Note: the PDK is modified. The flow below ran on ASAP7 with modified .lib files, in which the cells' delays, pin capacitances and power were randomly rescaled. The results are therefore not those of the original ASAP7. The other PDK files (.lef, .gds, wire RC) are unchanged.

--- src/rtl/alu_share_arbiter.sv ---
// Round-robin sharing of one combinational ALU between two requesters.
// Requester 0 is the execute stage, requester 1 the address/branch helper.
// The granted request drives the ALU, and the result is captured in a
// one-entry response register tagged with requester id and tag.
//
// Ports:
//   clock, reset_n                 clock and asynchronous active-low reset
//   req{0,1}_valid/_ready          request handshake
//   req{0,1}_ctrl/_a/_b/_tag       request payload
//   alu_ctrl, alu_a, alu_b         drive to the shared ALU (zero when idle)
//   alu_result                     combinational ALU result
//   rsp_valid/_ready               response handshake
//   rsp_id, rsp_tag, rsp_result    captured response
module alu_share_arbiter #(
  parameter int unsigned WIDTH  = 32,
  parameter int unsigned CTRL_W = 6,
  parameter int unsigned TAG_W  = 4
) (
  input  logic              clock,
  input  logic              reset_n,
  input  logic              req0_valid,
  output logic              req0_ready,
  input  logic [CTRL_W-1:0] req0_ctrl,
  input  logic [WIDTH-1:0]  req0_a,
  input  logic [WIDTH-1:0]  req0_b,
  input  logic [TAG_W-1:0]  req0_tag,
  input  logic              req1_valid,
  output logic              req1_ready,
  input  logic [CTRL_W-1:0] req1_ctrl,
  input  logic [WIDTH-1:0]  req1_a,
  input  logic [WIDTH-1:0]  req1_b,
  input  logic [TAG_W-1:0]  req1_tag,
  output logic [CTRL_W-1:0] alu_ctrl,
  output logic [WIDTH-1:0]  alu_a,
  output logic [WIDTH-1:0]  alu_b,
  input  logic [WIDTH-1:0]  alu_result,
  output logic              rsp_valid,
  input  logic              rsp_ready,
  output logic              rsp_id,
  output logic [TAG_W-1:0]  rsp_tag,
  output logic [WIDTH-1:0]  rsp_result
);

  logic              last_grant_q, last_grant_d;
  logic              rsp_valid_q, rsp_valid_d;
  logic              rsp_id_q, rsp_id_d;
  logic [TAG_W-1:0]  rsp_tag_q, rsp_tag_d;
  logic [WIDTH-1:0]  rsp_result_q, rsp_result_d;
  logic              can_issue;
  logic              gnt0, gnt1;

  // Grant and ALU operand mux.
  always_comb begin
    can_issue = !rsp_valid_q || rsp_ready;
    gnt0      = 1'b0;
    gnt1      = 1'b0;
    if (can_issue) begin
      // Requester 0 wins unless requester 1 also wants it and 0 went last.
      if (req0_valid && (!req1_valid || last_grant_q)) begin
        gnt0 = 1'b1;
      end else if (req1_valid) begin
        gnt1 = 1'b1;
      end
    end
    req0_ready = gnt0;
    req1_ready = gnt1;
    alu_ctrl   = '0;
    alu_a      = '0;
    alu_b      = '0;
    if (gnt0) begin
      alu_ctrl = req0_ctrl;
      alu_a    = req0_a;
      alu_b    = req0_b;
    end else if (gnt1) begin
      alu_ctrl = req1_ctrl;
      alu_a    = req1_a;
      alu_b    = req1_b;
    end
  end

  // Response register next state.
  always_comb begin
    last_grant_d = last_grant_q;
    rsp_valid_d  = rsp_valid_q;
    rsp_id_d     = rsp_id_q;
    rsp_tag_d    = rsp_tag_q;
    rsp_result_d = rsp_result_q;
    if (gnt0 || gnt1) begin
      last_grant_d = gnt1;
      rsp_valid_d  = 1'b1;
      rsp_id_d     = gnt1;
      rsp_tag_d    = gnt1 ? req1_tag : req0_tag;
      rsp_result_d = alu_result;
    end else if (rsp_ready) begin
      // Drain only; data is left as-is.
      rsp_valid_d = 1'b0;
    end
  end

  always_ff @(posedge clock or negedge reset_n) begin
    if (!reset_n) begin
      last_grant_q <= 1'b1;
      rsp_valid_q  <= 1'b0;
      rsp_id_q     <= 1'b0;
      rsp_tag_q    <= '0;
      rsp_result_q <= '0;
    end else begin
      last_grant_q <= last_grant_d;
      rsp_valid_q  <= rsp_valid_d;
      rsp_id_q     <= rsp_id_d;
      rsp_tag_q    <= rsp_tag_d;
      rsp_result_q <= rsp_result_d;
    end
  end

  assign rsp_valid  = rsp_valid_q;
  assign rsp_id     = rsp_id_q;
  assign rsp_tag    = rsp_tag_q;
  assign rsp_result = rsp_result_q;

endmodule
--- config.mk ---
export PLATFORM = asap7
export DESIGN_NAME = alu_share_arbiter
export DESIGN_NICKNAME = d
export VERILOG_FILES = /design/src/rtl/alu_share_arbiter.sv
export SDC_FILE = /design/constraint.sdc
export NUM_CORES = 1
export LEC_CHECK = 0
export BUFFER_PORTS_ARGS = -buffer_cell BUFx2_ASAP7_75t_R
export CAP_MARGIN = 15
export CORE_ASPECT_RATIO = 1.2
export CORE_MARGIN = 2.5
export CORE_UTILIZATION = 41
export CORNER = TC
export DETAILED_ROUTE_END_ITERATION = 7
export PLACE_DENSITY = 0.86
export SLEW_MARGIN = 20
export SYNTH_ARGS = -nofsm -noshare
export SYNTH_HDL_FRONTEND = slang
export SYNTH_SLANG_ARGS = --single-unit
export TC_NLDM_LIB_FILES = /design/modified/asap7sc7p5t_AO_RVT_TT_nldm_211120.lib /design/modified/asap7sc7p5t_INVBUF_RVT_TT_nldm_220122.lib /design/modified/asap7sc7p5t_OA_RVT_TT_nldm_211120.lib /design/modified/asap7sc7p5t_SIMPLE_RVT_TT_nldm_211120.lib /design/modified/asap7sc7p5t_SEQ_RVT_TT_nldm_220123.lib
--- constraint.sdc ---
# times in ps, capacitances in fF
create_clock -name clock -period 810 [get_ports clock]
set_input_delay 40.5 -clock clock [delete_from_list [all_inputs] [get_ports clock]]
set_output_delay 40.5 -clock clock [all_outputs]
set_load 2 [all_outputs]
--- asap7_excerpts/config.mk ---
# From asap7/config.mk (excerpt)
# The design's config.mk overrides what is set with ?=.
export DONT_USE_CELLS          = *x1p*_ASAP7* *xp*_ASAP7*
export DONT_USE_CELLS          += SDF* ICG*
export IO_PLACER_H             ?= M4
export IO_PLACER_V             ?= M5
export PLACE_DENSITY ?= 0.60
export MIN_ROUTING_LAYER       ?= M2
export MIN_CLK_ROUTING_LAYER   ?= M4
export MAX_ROUTING_LAYER       ?= M7
--- asap7_excerpts/tech.lef ---
# From asap7/lef/asap7_tech_1x_201209.lef (excerpt)
LAYER M1
  TYPE ROUTING ;
  DIRECTION VERTICAL ;
  PITCH 0.036 ;
  WIDTH 0.018 ;
END M1
LAYER M2
  TYPE ROUTING ;
  DIRECTION HORIZONTAL ;
  WIDTH 0.018 ;
  PITCH 0.045 0.036 ;
END M2
LAYER M3
  TYPE ROUTING ;
  DIRECTION VERTICAL ;
  PITCH 0.036 ;
  WIDTH 0.018 ;
END M3
LAYER M4
  TYPE ROUTING ;
  DIRECTION HORIZONTAL ;
  PITCH 0.048 ;
  WIDTH 0.024 ;
END M4
LAYER M5
  TYPE ROUTING ;
  DIRECTION VERTICAL ;
  PITCH 0.048 ;
  WIDTH 0.024 ;
END M5
LAYER M6
  TYPE ROUTING ;
  DIRECTION HORIZONTAL ;
  PITCH 0.064 ;
  WIDTH 0.032 ;
END M6
LAYER M7
  TYPE ROUTING ;
  DIRECTION VERTICAL ;
  PITCH 0.064 ;
  WIDTH 0.032 ;
  TYPE ROUTING ;
  DIRECTION VERTICAL ;
END M7
# From asap7/lef/asap7sc7p5t_28_R_1x_220121a.lef (excerpt)
SITE asap7sc7p5t
  CLASS CORE ;
  SIZE 0.054 BY 0.270 ;
END asap7sc7p5t
--- asap7_excerpts/setRC.tcl ---
# From asap7/setRC.tcl (excerpt)
# kohm/um and fF/um, for estimates until the routed wires are extracted.
set_layer_rc -layer M2 -resistance 4.62311E-02 -capacitance 1.84542E-01
set_layer_rc -layer M3 -resistance 3.63251E-02 -capacitance 1.53955E-01
set_layer_rc -layer M4 -resistance 2.03083E-02 -capacitance 1.89434E-01
set_layer_rc -layer M5 -resistance 1.93005E-02 -capacitance 1.71593E-01
set_layer_rc -layer M6 -resistance 1.18619E-02 -capacitance 1.76146E-01
set_layer_rc -layer M7 -resistance 1.25311E-02 -capacitance 1.47030E-01
set_wire_rc -signal -resistance 3.23151E-02 -capacitance 1.73323E-01
set_wire_rc -clock -resistance 5.13971E-02 -capacitance 1.44549E-01
--- asap7_excerpts/modified/cells.lib ---
/* modified .lib: these are not the original PDK's values */
/* An excerpt, not the whole library; the values are the modified ones that the flow read. It holds,
   for a selection of cell families, the type with the most instances after synthesis (run 1). It
   also covers part of the worst setup path after layout (run 1). Delay tables are given for some
   arcs of that path, cut to the rows and columns near its slews and loads. Where several tables fit
   an arc's edges, the slowest sets its delay; tables that set no delay on this path are left out.
   Further tables are examples, with their first few index points only. All files have the units and
   conditions of the first. Other cells, attributes and tables are omitted. */
/* /design/modified/asap7sc7p5t_AO_RVT_TT_nldm_211120.lib (modified) */
library (asap7sc7p5t_AO_RVT_TT_nldm_211120) {
  delay_model : table_lookup;
  capacitive_load_unit (1,ff);
  leakage_power_unit : "1pW";
  time_unit : "1ps";
  voltage_unit : "1V";
  nom_voltage : 0.7;
  lu_table_template (delay_template_7x7_x1) {
    variable_1 : input_net_transition;
    variable_2 : total_output_net_capacitance;
  }
  power_lut_template (power_template_7x7_x1) {
    variable_1 : input_transition_time;
    variable_2 : total_output_net_capacitance;
  }
  cell (AO22x1_ASAP7_75t_R) {
    area : 0.13122;
    pin (Y) {
      direction : output;
      function : "(A1 * A2) + (B1 * B2)";
      timing () {
        related_pin : "A2";
        timing_sense : positive_unate;
        timing_type : combinational;
        when : "(A1 * !B1 * B2)";
        cell_fall (delay_template_7x7_x1) {
          index_1 ("80, 160");
          index_2 ("0.72, 1.44");
          values ( \
            "56.5817, 61.5468", \
            "70.4519, 75.8047" \
          );
        }
      }
    }
    pin (A1) {
      direction : input;
      capacitance : 0.500203;
    }
    pin (A2) {
      direction : input;
      capacitance : 0.547492;
    }
    pin (B1) {
      direction : input;
      capacitance : 0.531889;
    }
    pin (B2) {
      direction : input;
      capacitance : 0.567412;
    }
  }
  cell (AO22x2_ASAP7_75t_R) {
    area : 0.1458;
    leakage_power () {
      value : 75.9796;
    }
    pin (Y) {
      direction : output;
      function : "(A1 * A2) + (B1 * B2)";
      internal_power () {
        related_pin : "B2";
        when : "(!A1 * !A2 * B1)";
        rise_power (power_template_7x7_x1) {
          index_1 ("5, 10");
          index_2 ("1.44, 2.88");
          values ( \
            "0.234909, 0.246389", \
            "0.229431, 0.240133" \
          );
        }
      }
    }
    pin (A1) {
      direction : input;
      capacitance : 0.68366;
    }
    pin (A2) {
      direction : input;
      capacitance : 0.748629;
    }
    pin (B1) {
      direction : input;
      capacitance : 0.731786;
    }
    pin (B2) {
      direction : input;
      capacitance : 0.783754;
    }
  }
}
/* /design/modified/asap7sc7p5t_INVBUF_RVT_TT_nldm_220122.lib (modified) */
library (asap7sc7p5t_INVBUF_RVT_TT_nldm_211120) {
  lu_table_template (delay_template_7x7_x1) {
    variable_1 : input_net_transition;
    variable_2 : total_output_net_capacitance;
  }
  cell (BUFx2_ASAP7_75t_R) {
    area : 0.0729;
    pin (Y) {
      direction : output;
      function : "A";
      timing () {
        related_pin : "A";
        timing_sense : positive_unate;
        timing_type : combinational;
        cell_fall (delay_template_7x7_x1) {
          index_1 ("10, 20, 40");
          index_2 ("1.44, 2.88");
          values ( \
            "34.8669, 40.1787", \
            "41.2333, 46.397", \
            "52.3693, 57.8194" \
          );
        }
      }
    }
    pin (A) {
      direction : input;
      capacitance : 0.614421;
    }
  }
  cell (BUFx6f_ASAP7_75t_R) {
    area : 0.1458;
    leakage_power () {
      value : 212.821;
    }
    pin (Y) {
      direction : output;
      function : "A";
      timing () {
        related_pin : "A";
        timing_sense : positive_unate;
        timing_type : combinational;
        cell_fall (delay_template_7x7_x1) {
          index_1 ("80, 160");
          index_2 ("23.04, 46.08");
          values ( \
            "84.9608, 107.232", \
            "106.13, 128.531" \
          );
        }
      }
    }
    pin (A) {
      direction : input;
      capacitance : 1.3833;
    }
  }
  cell (INVx1_ASAP7_75t_R) {
    area : 0.04374;
    leakage_power () {
      value : 18.9288;
    }
    pin (Y) {
      direction : output;
      function : "!A";
      timing () {
        related_pin : "A";
        timing_sense : negative_unate;
        timing_type : combinational;
        cell_rise (delay_template_7x7_x1) {
          index_1 ("5, 10");
          index_2 ("0.72, 1.44");
          values ( \
            "10.637, 15.1555", \
            "13.397, 17.8885" \
          );
        }
      }
    }
    pin (A) {
      direction : input;
      capacitance : 0.867899;
    }
  }
}
/* /design/modified/asap7sc7p5t_OA_RVT_TT_nldm_211120.lib (modified) */
library (asap7sc7p5t_OA_RVT_TT_nldm_211120) {
  lu_table_template (delay_template_7x7_x1) {
    variable_1 : input_net_transition;
    variable_2 : total_output_net_capacitance;
  }
  cell (OA211x2_ASAP7_75t_R) {
    area : 0.11664;
    leakage_power () {
      value : 117.25;
    }
    pin (Y) {
      direction : output;
      function : "(A1 * B * C) + (A2 * B * C)";
      timing () {
        related_pin : "B";
        timing_sense : positive_unate;
        timing_type : combinational;
        when : "(A1 * !A2 * C)";
        cell_fall (delay_template_7x7_x1) {
          index_1 ("20, 40");
          index_2 ("23.04, 46.08");
          values ( \
            "103.813, 152.256", \
            "113.71, 162.214" \
          );
        }
      }
    }
    pin (A1) {
      direction : input;
      capacitance : 0.624758;
    }
    pin (A2) {
      direction : input;
      capacitance : 0.661642;
    }
    pin (B) {
      direction : input;
      capacitance : 0.504079;
    }
    pin (C) {
      direction : input;
      capacitance : 0.517701;
    }
  }
}
/* /design/modified/asap7sc7p5t_SIMPLE_RVT_TT_nldm_211120.lib (modified) */
library (asap7sc7p5t_SIMPLE_RVT_TT_nldm_211120) {
  lu_table_template (delay_template_7x7_x1) {
    variable_1 : input_net_transition;
    variable_2 : total_output_net_capacitance;
  }
  power_lut_template (power_template_7x7_x1) {
    variable_1 : input_transition_time;
    variable_2 : total_output_net_capacitance;
  }
  cell (AND2x2_ASAP7_75t_R) {
    area : 0.08748;
    leakage_power () {
      value : 80.8844;
    }
    pin (Y) {
      direction : output;
      function : "(A * B)";
      timing () {
        related_pin : "A";
        timing_sense : positive_unate;
        timing_type : combinational;
        cell_rise (delay_template_7x7_x1) {
          index_1 ("5, 10, 20");
          index_2 ("1.44, 2.88, 5.76");
          values ( \
            "21.3875, 25.3314, 32.1834", \
            "22.7207, 26.6527, 33.5311", \
            "25.2616, 29.1868, 36.0477" \
          );
        }
      }
      internal_power () {
        related_pin : "B";
        rise_power (power_template_7x7_x1) {
          index_1 ("5, 10, 20");
          index_2 ("1.44, 2.88");
          values ( \
            "0.204863, 0.214138", \
            "0.200907, 0.210079", \
            "0.193779, 0.199102" \
          );
        }
      }
    }
    pin (A) {
      direction : input;
      capacitance : 0.613824;
    }
    pin (B) {
      direction : input;
      capacitance : 0.668429;
    }
  }
  cell (NAND2x1_ASAP7_75t_R) {
    area : 0.08748;
    leakage_power () {
      value : 47.4425;
    }
    pin (Y) {
      direction : output;
      function : "(!A) + (!B)";
      timing () {
        related_pin : "A";
        timing_sense : negative_unate;
        timing_type : combinational;
        cell_rise (delay_template_7x7_x1) {
          index_1 ("5, 10, 20");
          index_2 ("0.72, 1.44, 2.88");
          values ( \
            "12.9714, 16.6766, 23.9035", \
            "15.1156, 18.9425, 26.1453", \
            "19.6884, 23.4431, 30.7351" \
          );
        }
      }
    }
    pin (A) {
      direction : input;
      capacitance : 1.27734;
    }
    pin (B) {
      direction : input;
      capacitance : 1.27753;
    }
  }
  cell (OR2x6_ASAP7_75t_R) {
    area : 0.17496;
    pin (Y) {
      direction : output;
      function : "(A) + (B)";
      timing () {
        related_pin : "A";
        timing_sense : positive_unate;
        timing_type : combinational;
        cell_fall (delay_template_7x7_x1) {
          index_1 ("20, 40, 80");
          index_2 ("2.88, 5.76, 11.52");
          values ( \
            "45.9972, 50.3975, 57.4701", \
            "56.0934, 60.4697, 67.5402", \
            "71.1524, 75.7642, 83.1065" \
          );
        }
      }
    }
    pin (A) {
      direction : input;
      capacitance : 1.28112;
    }
    pin (B) {
      direction : input;
      capacitance : 1.26368;
    }
  }
  cell (OR3x1_ASAP7_75t_R) {
    area : 0.08748;
    leakage_power () {
      value : 56.3083;
    }
    pin (Y) {
      direction : output;
      function : "(A) + (B) + (C)";
    }
    pin (A) {
      direction : input;
      capacitance : 0.745301;
    }
    pin (B) {
      direction : input;
      capacitance : 0.696858;
    }
    pin (C) {
      direction : input;
      capacitance : 0.697218;
    }
  }
  cell (TIEHIx1_ASAP7_75t_R) {
    area : 0.04374;
    leakage_power () {
      value : 0.648856;
    }
    pin (H) {
      direction : output;
      function : "1";
    }
  }
}
/* /design/modified/asap7sc7p5t_SEQ_RVT_TT_nldm_220123.lib (modified) */
library (asap7sc7p5t_SEQ_RVT_TT_nldm_220123) {
  lu_table_template (delay_template_7x7) {
    variable_1 : input_net_transition;
    variable_2 : total_output_net_capacitance;
  }
  power_lut_template (passive_power_template_7x1) {
    variable_1 : input_transition_time;
  }
  cell (DFFASRHQNx1_ASAP7_75t_R) {
    area : 0.37908;
    leakage_power () {
      value : 126.964;
    }
    pin (QN) {
      direction : output;
      function : "IQN";
      timing () {
        related_pin : "CLK";
        timing_sense : non_unate;
        timing_type : rising_edge;
        cell_fall (delay_template_7x7) {
          index_1 ("40, 80");
          index_2 ("2.88, 5.76");
          values ( \
            "113.842, 133.458", \
            "125.844, 145.465" \
          );
        }
      }
    }
    pin (CLK) {
      direction : input;
      capacitance : 0.439754;
      internal_power () {
        when : "(!D * !RESETN * !SETN * !QN)";
        rise_power (passive_power_template_7x1) {
          index_1 ("5, 10");
          values ( \
            "0.280365, 0.277313" \
          );
        }
      }
    }
    pin (D) {
      direction : input;
      capacitance : 0.533595;
    }
    pin (RESETN) {
      direction : input;
      capacitance : 0.7028;
    }
    pin (SETN) {
      direction : input;
      capacitance : 1.02548;
    }
    ff (IQN,IQNN) {
      clear : "!SETN";
      clocked_on : "CLK";
      next_state : "!D";
      preset : "!RESETN";
    }
  }
}
# results with the modified .lib
Word level (Yosys, flattened, before mapping) --
Index checks and enable logic that the tools add are counted.
Operators by class: reductions and logical operators 7, multiplexer cells 14
Operators by type and width (number):
- two-way mux 32 bit | 4
- two-way mux 6 bit | 2
- two-way mux 1 bit | 7
- two-way mux 4 bit | 1
- logical OR 1 bit | 3
- logical NOT 1 bit | 2
- nonzero test 2 bit | 1
- logical AND 1 bit | 1
Storage, ports and cells: input port bits 185, logic and storage cells 26, register bits after elaboration 39, output and inout bits 110

Logic depth before layout (Yosys ltp) --
Gate-level depths: netlist (run 1).
depth in word-level cells 7, depth in mapped cells 6, mapped depth without buffers 5

Worst setup path before layout (run 1) --
OpenSTA, ideal clock, no wires.
path kind reg-to-output, start register rsp_valid_q (netlist: rsp_valid), end output port alu_a[27], data required time 769.5 ps, path buffers 2, setup slack 404.9 ps, data arrival time 364.6 ps, stages on the path, launching flop included 6, cells stage by stage DFFASRHQNx1 > OR2x6 > OA211x2 > BUFx6f > BUFx6f > AO22x1
Between the ends: cells in the longest elaborated chain, start to end 5, elaborated cells on any way between the ends 6, those cells by class mux: 4; reduce/logical: 2
RTL lines:
- start: declaration | RTL line 45 | logic rsp_valid_q, rsp_valid_d;
- start signal: assignment | RTL line 109 | rsp_valid_q <= rsp_valid_d;
- logical NOT 1 bit * | RTL line 54 | can_issue = !rsp_valid_q || rsp_ready;
- logical OR 1 bit * | RTL line 54
- two-way mux 1 bit | RTL line 57 | if (can_issue) begin
- two-way mux 32 bit | RTL line 74 | end else if (gnt1) begin
- two-way mux 32 bit * | RTL line 70 | if (gnt0) begin
- end: declaration | RTL line 34 | output logic [WIDTH-1:0] alu_a,
Every way passes the cells marked *; elsewhere a longest branch is shown, timed or not.

Worst setup path in the final report (run 1) --
start register rsp_valid_q (netlist: rsp_valid), end output port alu_ctrl[5]
Between the ends: cells in the longest elaborated chain, start to end 5, elaborated cells on any way between the ends 6, those cells by class mux: 4; reduce/logical: 2
RTL lines:
- logical NOT 1 bit * | RTL line 54
- logical OR 1 bit * | RTL line 54
- two-way mux 1 bit | RTL line 57
- two-way mux 6 bit | RTL line 74
- two-way mux 6 bit * | RTL line 70
- end: declaration | RTL line 33 | output logic [CTRL_W-1:0] alu_ctrl,
Marked as above.

Cells and area after synthesis (run 1), for the excerpt's cell types --
Cells by type:
- AO22x2 | number 50, area of all instances 7.290 µm²
- INVx1 | number 40, area of all instances 1.750 µm²
- DFFASRHQNx1 | number 39, area of all instances 14.784 µm²
- AND2x2 | number 32, area of all instances 2.799 µm²
- AO22x1 | number 20, area of all instances 2.624 µm²
- BUFx6f | number 12, area of all instances 1.750 µm²
- OR3x1 | number 8, area of all instances 0.700 µm²
- OA211x2 | number 5, area of all instances 0.583 µm²
- BUFx2 | number 5, area of all instances 0.364 µm²
- OR2x6 | number 1, area of all instances 0.175 µm²
- NAND2x1 | number 1, area of all instances 0.087 µm²
- TIEHIx1 | number 1, area of all instances 0.044 µm²
- types not in the excerpt (9) | number 46, area of all instances 4.549 µm²
- total | number 260, area of all instances 37.500 µm²

Cell delays on the worst setup path of the routed design (run 1) --
Loads are pin plus wire capacitance. Wire resistance can move a delay away from a plain table lookup.
Launch: path kind reg-to-output, clock arrival at the launching flip-flop 97.2 ps
Arcs:
- DFFASRHQNx1 | arc CLK -> QN, edges rise -> fall, wire delay to the input 0.0 ps, slew at the input 57.3 ps, load capacitance 3.76 fF, cell delay 124.9 ps, output arrival 222.1 ps
- OR2x6 | arc A -> Y, edges fall -> fall, wire delay to the input 0.1 ps, slew at the input 65.8 ps, load capacitance 4.60 fF, cell delay 68.4 ps, output arrival 290.6 ps
- OA211x2 | arc B -> Y, edges fall -> fall, wire delay to the input 0.4 ps, slew at the input 23.5 ps, load capacitance 24.09 fF, cell delay 102.8 ps, output arrival 393.8 ps
- BUFx6f | arc A -> Y, edges fall -> fall, wire delay to the input 10.7 ps, slew at the input 129.3 ps, load capacitance 37.36 fF, cell delay 105.1 ps, output arrival 509.6 ps
- AO22x1 | arc A2 -> Y, edges fall -> fall, wire delay to the input 14.4 ps, slew at the input 105.0 ps, load capacitance 0.78 fF, cell delay 61.3 ps, output arrival 585.4 ps
- BUFx2 | arc A -> Y, edges fall -> fall, wire delay to the input 0.1 ps, slew at the input 23.1 ps, load capacitance 2.47 fF, cell delay 46.6 ps, output arrival 632.0 ps
End of the path: data arrival time 632.3 ps, data required time 769.5 ps, setup slack 137.2 ps

# results with the modified .lib
==> impl_summary.md, run 1 <==
Synth
By area the synthesized netlist is led by DFFASRHQNx1 (39%), AO22x2 (19%), AND2x2 (7.5%). The share of Yosys cell area claimed by the top area cell type is 39.42%. The warning count from the yosys run is 1. The flip-flop and latch count after synthesis is 39. The post-synthesis average cell area is 0.1442 um^2. The number of unique standard cell types used by synthesis is 21.

DFFASRHQNx1 takes more of the synthesized area than any other cell. The gate count after technology mapping is 260. In this run the cell area of the synthesized design comes to 37.50 um^2. The register area share after synthesis is 39.42%.

Final layout
The layout overhead on the synthesized area is 68.82%. At the end of the flow the core is filled with cells to 71.41%. The number of antenna diodes in the final layout is 0.

The share of post-route cells with drive strength above 1 is 70.24%. After the last flow step, the layout net total stands at 799. For this run, the number of standard cells in the final layout without fillers is 691.

Pwr
The analysis attributes to cell leakage a power of 0.02293 uW. The proportion of power drawn by the clock network is 15.8%. For this design the total switching power over the nets is 75.20 uW. The worst voltage drop across the vdd grid is 1.251 mV.

The cell-internal power is 154.4 uW. For this design the ratio of total power to cell area is 3628 mW/mm^2. The switching share of power is 32.74%. The sequential share of power is 28.0%. The combinational share of power is 56.2%.

Global routing
Across every metal layer, demand over resource in global routing totals 10.65%. The via count of the first global-routing pass was 4055. The total congestion overflow is 0. The first-pass GRT wire length is 2.737 mm. Entering global routing, the biggest net connects 76 pins.

CTS
For this design, the sink count on the clock tree is 39. The root buffer cell chosen for the clock tree is BUFx2. The H-tree level count is 2. The worst-case clock buffer depth is 2.

At the later pin of the worst-skew pair, clock insertion delay measures 97 ps. After clock tree synthesis, the clock-pin slew on the worst setup and hold paths is 62 ps. The post-CTS setup repair buffer count is 0. The CTS tree is built. The clock buffer count from CTS is 5.

Timing
The final worst clock skew is 7.293 ps. The total count of max-transition violations in the final report came to 0. The number of hold violations in the final report came to 0. The maximum clock frequency is 1486 MHz.

For the final routed database, the setup TNS stands at 0 ps. The minimum clock period is 672.8 ps. The final number of setup-violating endpoints is 0. The tightest slew margin relative to the limit is 22.78%. For the pin with the worst max-slew slack, the measured transition is 247.1 ps. Setup repair after global routing left no endpoint under its margin. The final critical-path share of the clock period is 83.06%.

Route
The detail route stage leaves a number of antenna-violating nets equal to 0. The wire length the detailed router placed on M2 is 540 um. For this run, the detailed router's first-pass iteration total came to 4. After detailed routing, the number of vias per cell comes to 6.279. The total via count in the routed design is 4339. The amount of wire on M4 after detailed routing is 523 um. Dividing the detail-routed wire length by the instance count gives 2.891 um. The routed design uses 728 um of M3 wire. In this run, the number of DRC markers left after iteration 0 of detailed routing was 125. The DRC violation count after routing is 0. The routed wire length is 1.998 mm.

Floorplan
The site row count is 38. The initial utilization of the core area, before any placement, comes to 42.30%. The floorplan step set the die width to 13.73 um. The die is 15.48 um tall. The die outline area is 212.5 um^2. The standard cell core area is 88.65 um^2. The total I/O pin count is 295.

Placed design
The wire-length estimate of the detail-placed layout is 1.712 mm. In this run, placement finished with an instance count of 647. The congestion estimate from routability-driven global placement came to 0.5616. The quantity of I/O buffers inserted on ports is 294.

Worst setup path
The critical path required time is 770 ps. The worst endpoint data arrival time is 632 ps. The sort of element at the end of the critical path is an output port. STA classifies the critical path startpoint as a register. The highest fanout seen on the critical path is 44. The critical path is of the register to output port type.

Outcome
The run finished with clean final reports.

Flow run
The number of max-cap violations is 0.

Worst hold path
The class of the worst hold path is input port to register.
==> power groups by stage <==
| stage | clock, uW | combinational [uW] | sequential (uW) |
|---|---|---|---|
| final | 36.3 | 129 | 64.3 |
| after global routing | 37.9 | 134 | 64.7 |
| after CTS | 36.2 | 129 | 64.2 |
| after detailed placement | 0 | 125 | 66.0 |
| after global placement | 0 | 124 | 65.8 |
| after floorplan | 0 | 73.0 | 65.6 |
==> synthesized netlist by cell type <==
| cell | count |
|---|---|
| AO21x2 | 1 |
| AO21x1 | 32 |
| BUFx12f | 2 |
| AOI21x1 | 2 |
| DFFASRHQNx1 | 39 |
| AO22x2 | 50 |
| BUFx4f | 1 |
| INVx1 | 40 |
| OA21x2 | 1 |
| OR3x1 | 8 |
| NAND2x1 | 1 |
| BUFx3 | 4 |
| TIEHIx1 | 1 |
| AO22x1 | 20 |
| OR2x6 | 1 |
| OA211x2 | 5 |
| BUFx6f | 12 |
| AND2x2 | 32 |
| BUFx2 | 5 |
| INVx4 | 1 |
| OAI21x1 | 2 |
==> kinds of logic after synthesis <==
| family | share of synthesized area, % |
|---|---|
| buffers and inverters | 13.18 |
| DFF | 39.42 |
| other | 0.1166 |
| and+or+nand+nor | 10.03 |
| AOI/OAI and AO/OA | 37.25 |
==> cells in the final DEF (no fill, tap or decap) <==
master / instances
OA21x2: 1
BUFx6f: 2
AO22x2: 50
TIEHIx1: 39
OAI21x1: 2
DFFASRHQNx1: 39
INVx4: 1
AOI21x1: 2
OR2x6: 1
OA211x2: 5
AO21x1: 32
BUFx3: 2
OR3x1: 8
AO21x2: 1
BUFx2: 337
NAND2x1: 1
AO22x1: 20
AND2x2: 32
INVx1: 40
==> state kept, by name, summed over array words and instances, names as in the netlist <==
name	flops
rsp_id	1
rsp_result	32
last_grant_q	1
rsp_valid	1
rsp_tag	4
==> cell type report <==
cell class | count | area, um^2
clock buffer | 8 | 0.6561
fill | 427 | 25.34
inverter | 41 | 1.837
multi-input combinational | 155 | 17.73
sequential | 39 | 14.78
tap | 76 | 2.216
tie | 39 | 1.706
timing repair buffer | 333 | 24.38
==> metal layers <==
metal,up-vias,track usage (%),share of wire (%)
M6,0,0,0
M5,0,6.499,10
M2,2145,16.79,27
M7,-,0,0
M1,1578,-,-
M4,125,13.42,26
M3,491,17.20,36
==> stage by stage <==
stage	hold slack, ps	power, uW	area, um^2	setup slack (ps)
after floorplan	1.565	138.5	39.16	404.9
after global placement	94.56	189.8	60.03	279.5
after detailed placement	95.43	190.9	60.03	274.2
after CTS	9.948	229.8	63.31	152.0
after global routing	5.046	236.7	63.31	124.0
final	10.57	229.7	63.31	137.2
==> timing repair <==
| action | CTS | global route |
|---|---|---|
| hold endpoints to repair | 73 | 0 |
| gates resized for setup | 0 | 0 |
| endpoints found under the setup margin | 0 | 0 |
| hold buffers | 36 | 0 |
==> critical path, cell delays in order, from the launching register on <==
cell and delay, ps:
DFFASRHQNx1 125, OR2x6 68, OA211x2 103, BUFx6f 105, AO22x1 61, BUFx2 47
==> path summary, 6_finish.rpt <==
| path | startpoint | end | slack, ps | depth (start not counted) |
|---|---|---|---|---|
| max | rsp_valid | alu_ctrl[5] | 137 | 5 |
| min | alu_result[25] | rsp_result[25] | 11 | 4 |
| max reg2reg | rsp_valid | last_grant_q | 335 | 4 |
| min reg2reg | rsp_id | rsp_id | 93 | 1 |
| max in group asynchronous | reset_n | last_grant_q | 682 | 3 |
| min in group asynchronous | reset_n | rsp_result[4] | 16 | 3 |
(Power assumes the default switching activity.)
==> run 2, diff against run 1 <==
- CORE_UTILIZATION: 41 -> 38
- PLACE_DENSITY: 0.86 -> 0.81
- clock period: 810 -> 620 ps (I/O delays scaled with it)
# results with the modified .lib
==> impl_summary.md, run 2 (synthesis gave the netlist of run 1 again) <==
Outcome
The flow ran to the end, and the final reports show no timing, DRC or antenna violations.

Final layout
In the final layout, the multi-input gates occupy 17.73 um^2. The final layout contains 830 nets. The register with the most flip-flops in the layout has 32 of them. Summing all non-filler instances in the final layout gives an area of 65.60 um^2. The area growth from synthesis to layout is 74.92%. In the final layout, the share of cells above drive strength 1 is 71.47%. The count of filler cells inserted in the layout is 477. The repair_antennas step left the layout with diodes totalling 0.

The most common cell after layout, fill and taps aside is BUFx2. Summing all flip-flop and latch instances after layout gives 14.78 um^2. In the layout the commonest cells are BUFx2 (365), AO22x2 (50), INVx1 (41).

Pwr
In this run the static leakage power is 0.02407 uW. The total design power is 299.7 uW. The worst voltage drop across the vdd grid is 1.519 mV.

Power spread over the standard cell area amounts to 4569 mW/mm^2.

Timing
Across all setup checks in the final design, the least slack found is 13.46 ps. The number of hold violations in the final report is 0. On the final layout, the worst clock skew is 6.276 ps. The worst hold slack after final layout is 4.665 ps. For the pin with the worst max-slew slack, the measured transition is 242.6 ps. The maximum clock frequency is 1649 MHz.

The worst pin sits at a relative slew slack of 24.20%. The final number of setup-violating endpoints is 0. The total count of max-transition violations in the final report is 0. The smallest clock period supported by the final layout is computed as 606.5 ps.

Setup repair after global routing could not meet its margin everywhere. The final critical path takes up 97.83% of the cycle.

Route
For this block, the initial DRC count from the detailed router was 87. The total via count in the routed design is 4538. The number of routed nets with antenna violations is 0.

In the routed design, unresolved DRC markers number 0. The routed wire length is 2.065 mm. After detailed routing, the average wire length per cell comes to 2.856 um.

The detailed-router iteration count before antenna repair is 4. In the routed layout, each cell is associated on average with a via count of 6.277.

Worst setup path
STA puts the critical path data required time at 589 ps. The sort of element at the end of the critical path is an output port. The worst setup path is launched from a register. The setup path with the least slack is of type register to output port. The number of cell instances on the worst register-to-register path is 5.

The highest fanout seen on the critical path is 29. The worst endpoint data arrival time is 576 ps.

Floorplan
The die is 15.88 um tall. The die outline area is 223.4 um^2. In this run the horizontal extent of the chip is 14.07 um.

The standard cell core area is 94.96 um^2. The site row count is 39. For this design the top-level I/O count stands at 295. For this configuration, the core starts out at a cell density of 39.49%.

CTS
Counting along the longest clock path gives a buffer depth of 2. The H-tree level count is 2. TritonCTS built the clock tree.

The clock drives 39 sinks. The post-CTS setup repair buffer count is 0. The insertion delay to the later sink of the worst-skew pair is 98 ps. The buffer type at the clock tree root is BUFx2. The CTS clock-pin slew for the worst setup and hold paths is 55 ps. Clock tree synthesis inserted a total of 5 buffers.

Placed design
Routability-driven placement finished with a final weighted congestion of 0.5398. Detailed placement ended at an HPWL of 1.742 mm. Summing all placed instances gives a cell area of 60.23 um^2. In this run the tool buffered the top-level ports with 294 buffer cells. The worst setup slack after placement is 127.8 ps.

Worst hold path
The worst hold path belongs to the class input port to register. Along the worst hold path, the cell count comes to 4.

Global routing
The largest net degree at the start of global routing is 76. The via count of the first global-routing pass came to 4171. The combined global-route utilization of all metal layers is 10.33%. For this run the aggregate overflow at the end of global routing stands at 0.

The first global-routing pass estimated 2.778 mm of wire.

Flow run
The tool flagged a number of max-cap violations equal to 0.
run 2: final cells by class:
class / count / share of cell area [%]
multi-input cells: 155 / 27.03
clock buffers: 6 / 0.7780
repair buffers: 364 / 40.72
clock inverters: 1 / 0.06668
well taps: 78 / 3.467
flip-flops and latches: 39 / 22.54
inverters: 41 / 2.801
tie cells: 39 / 2.601
run 2: what timing repair did:
item                                    in CTS  in global routing
hold buffers                                49                 17
endpoints found under the setup margin       0                 52
resized for setup                            0                  0
endpoints found under the hold margin       53                 17
run 2: final timing paths:
kind | from | endpoint | slack (ps)
worst max-delay path | rsp_valid | alu_b[31] | 13
worst min-delay path | alu_result[20] | rsp_result[20] | 5
worst max register to register | rsp_valid | rsp_tag[1] | 150
worst min register to register | last_grant_q | last_grant_q | 92
max in group asynchronous | reset_n | last_grant_q | 512
min in group asynchronous | reset_n | rsp_result[5] | 24
run 2: per-layer routing:
layer	GRT usage, %	vias to the layer above	wire (um)
M1	-	1639	-
M2	17.11	2249	555
M3	16.31	546	738
M4	13.37	104	580
M5	5.542	0	191
M6	0	0	0
M7	0	-	0
run 2: report_power, final:
group / total, uW / internal, uW / switching (uW) / leakage [uW]
sequential: 83.9 / 78.6 / 5.27 / 0.00301
combinational: 174 / 103 / 70.9 / 0.0208
clock: 41.6 / 19.5 / 22.1 / 0.000293
total: 300 / 201 / 98.3 / 0.0241
run 2: stage by stage:
step | instances | util, % | TNS [ps]
5_1_grt | 723 | 69.08 | -244.2
2_1_floorplan | 298 | - | 0
3_5_place_dp | 650 | 63.43 | 0
6_report | 723 | 69.08 | 0
3_3_place_gp | 650 | 63.43 | 0
4_1_cts | 706 | 67.77 | 0
run 2: worst max-delay path, cell delays in order (launching register included):
cell,delay [ps]
DFFASRHQNx1,123
OR2x6,68
OA211x2,91
BUFx6f,88
AO22x1,54
BUFx2,48
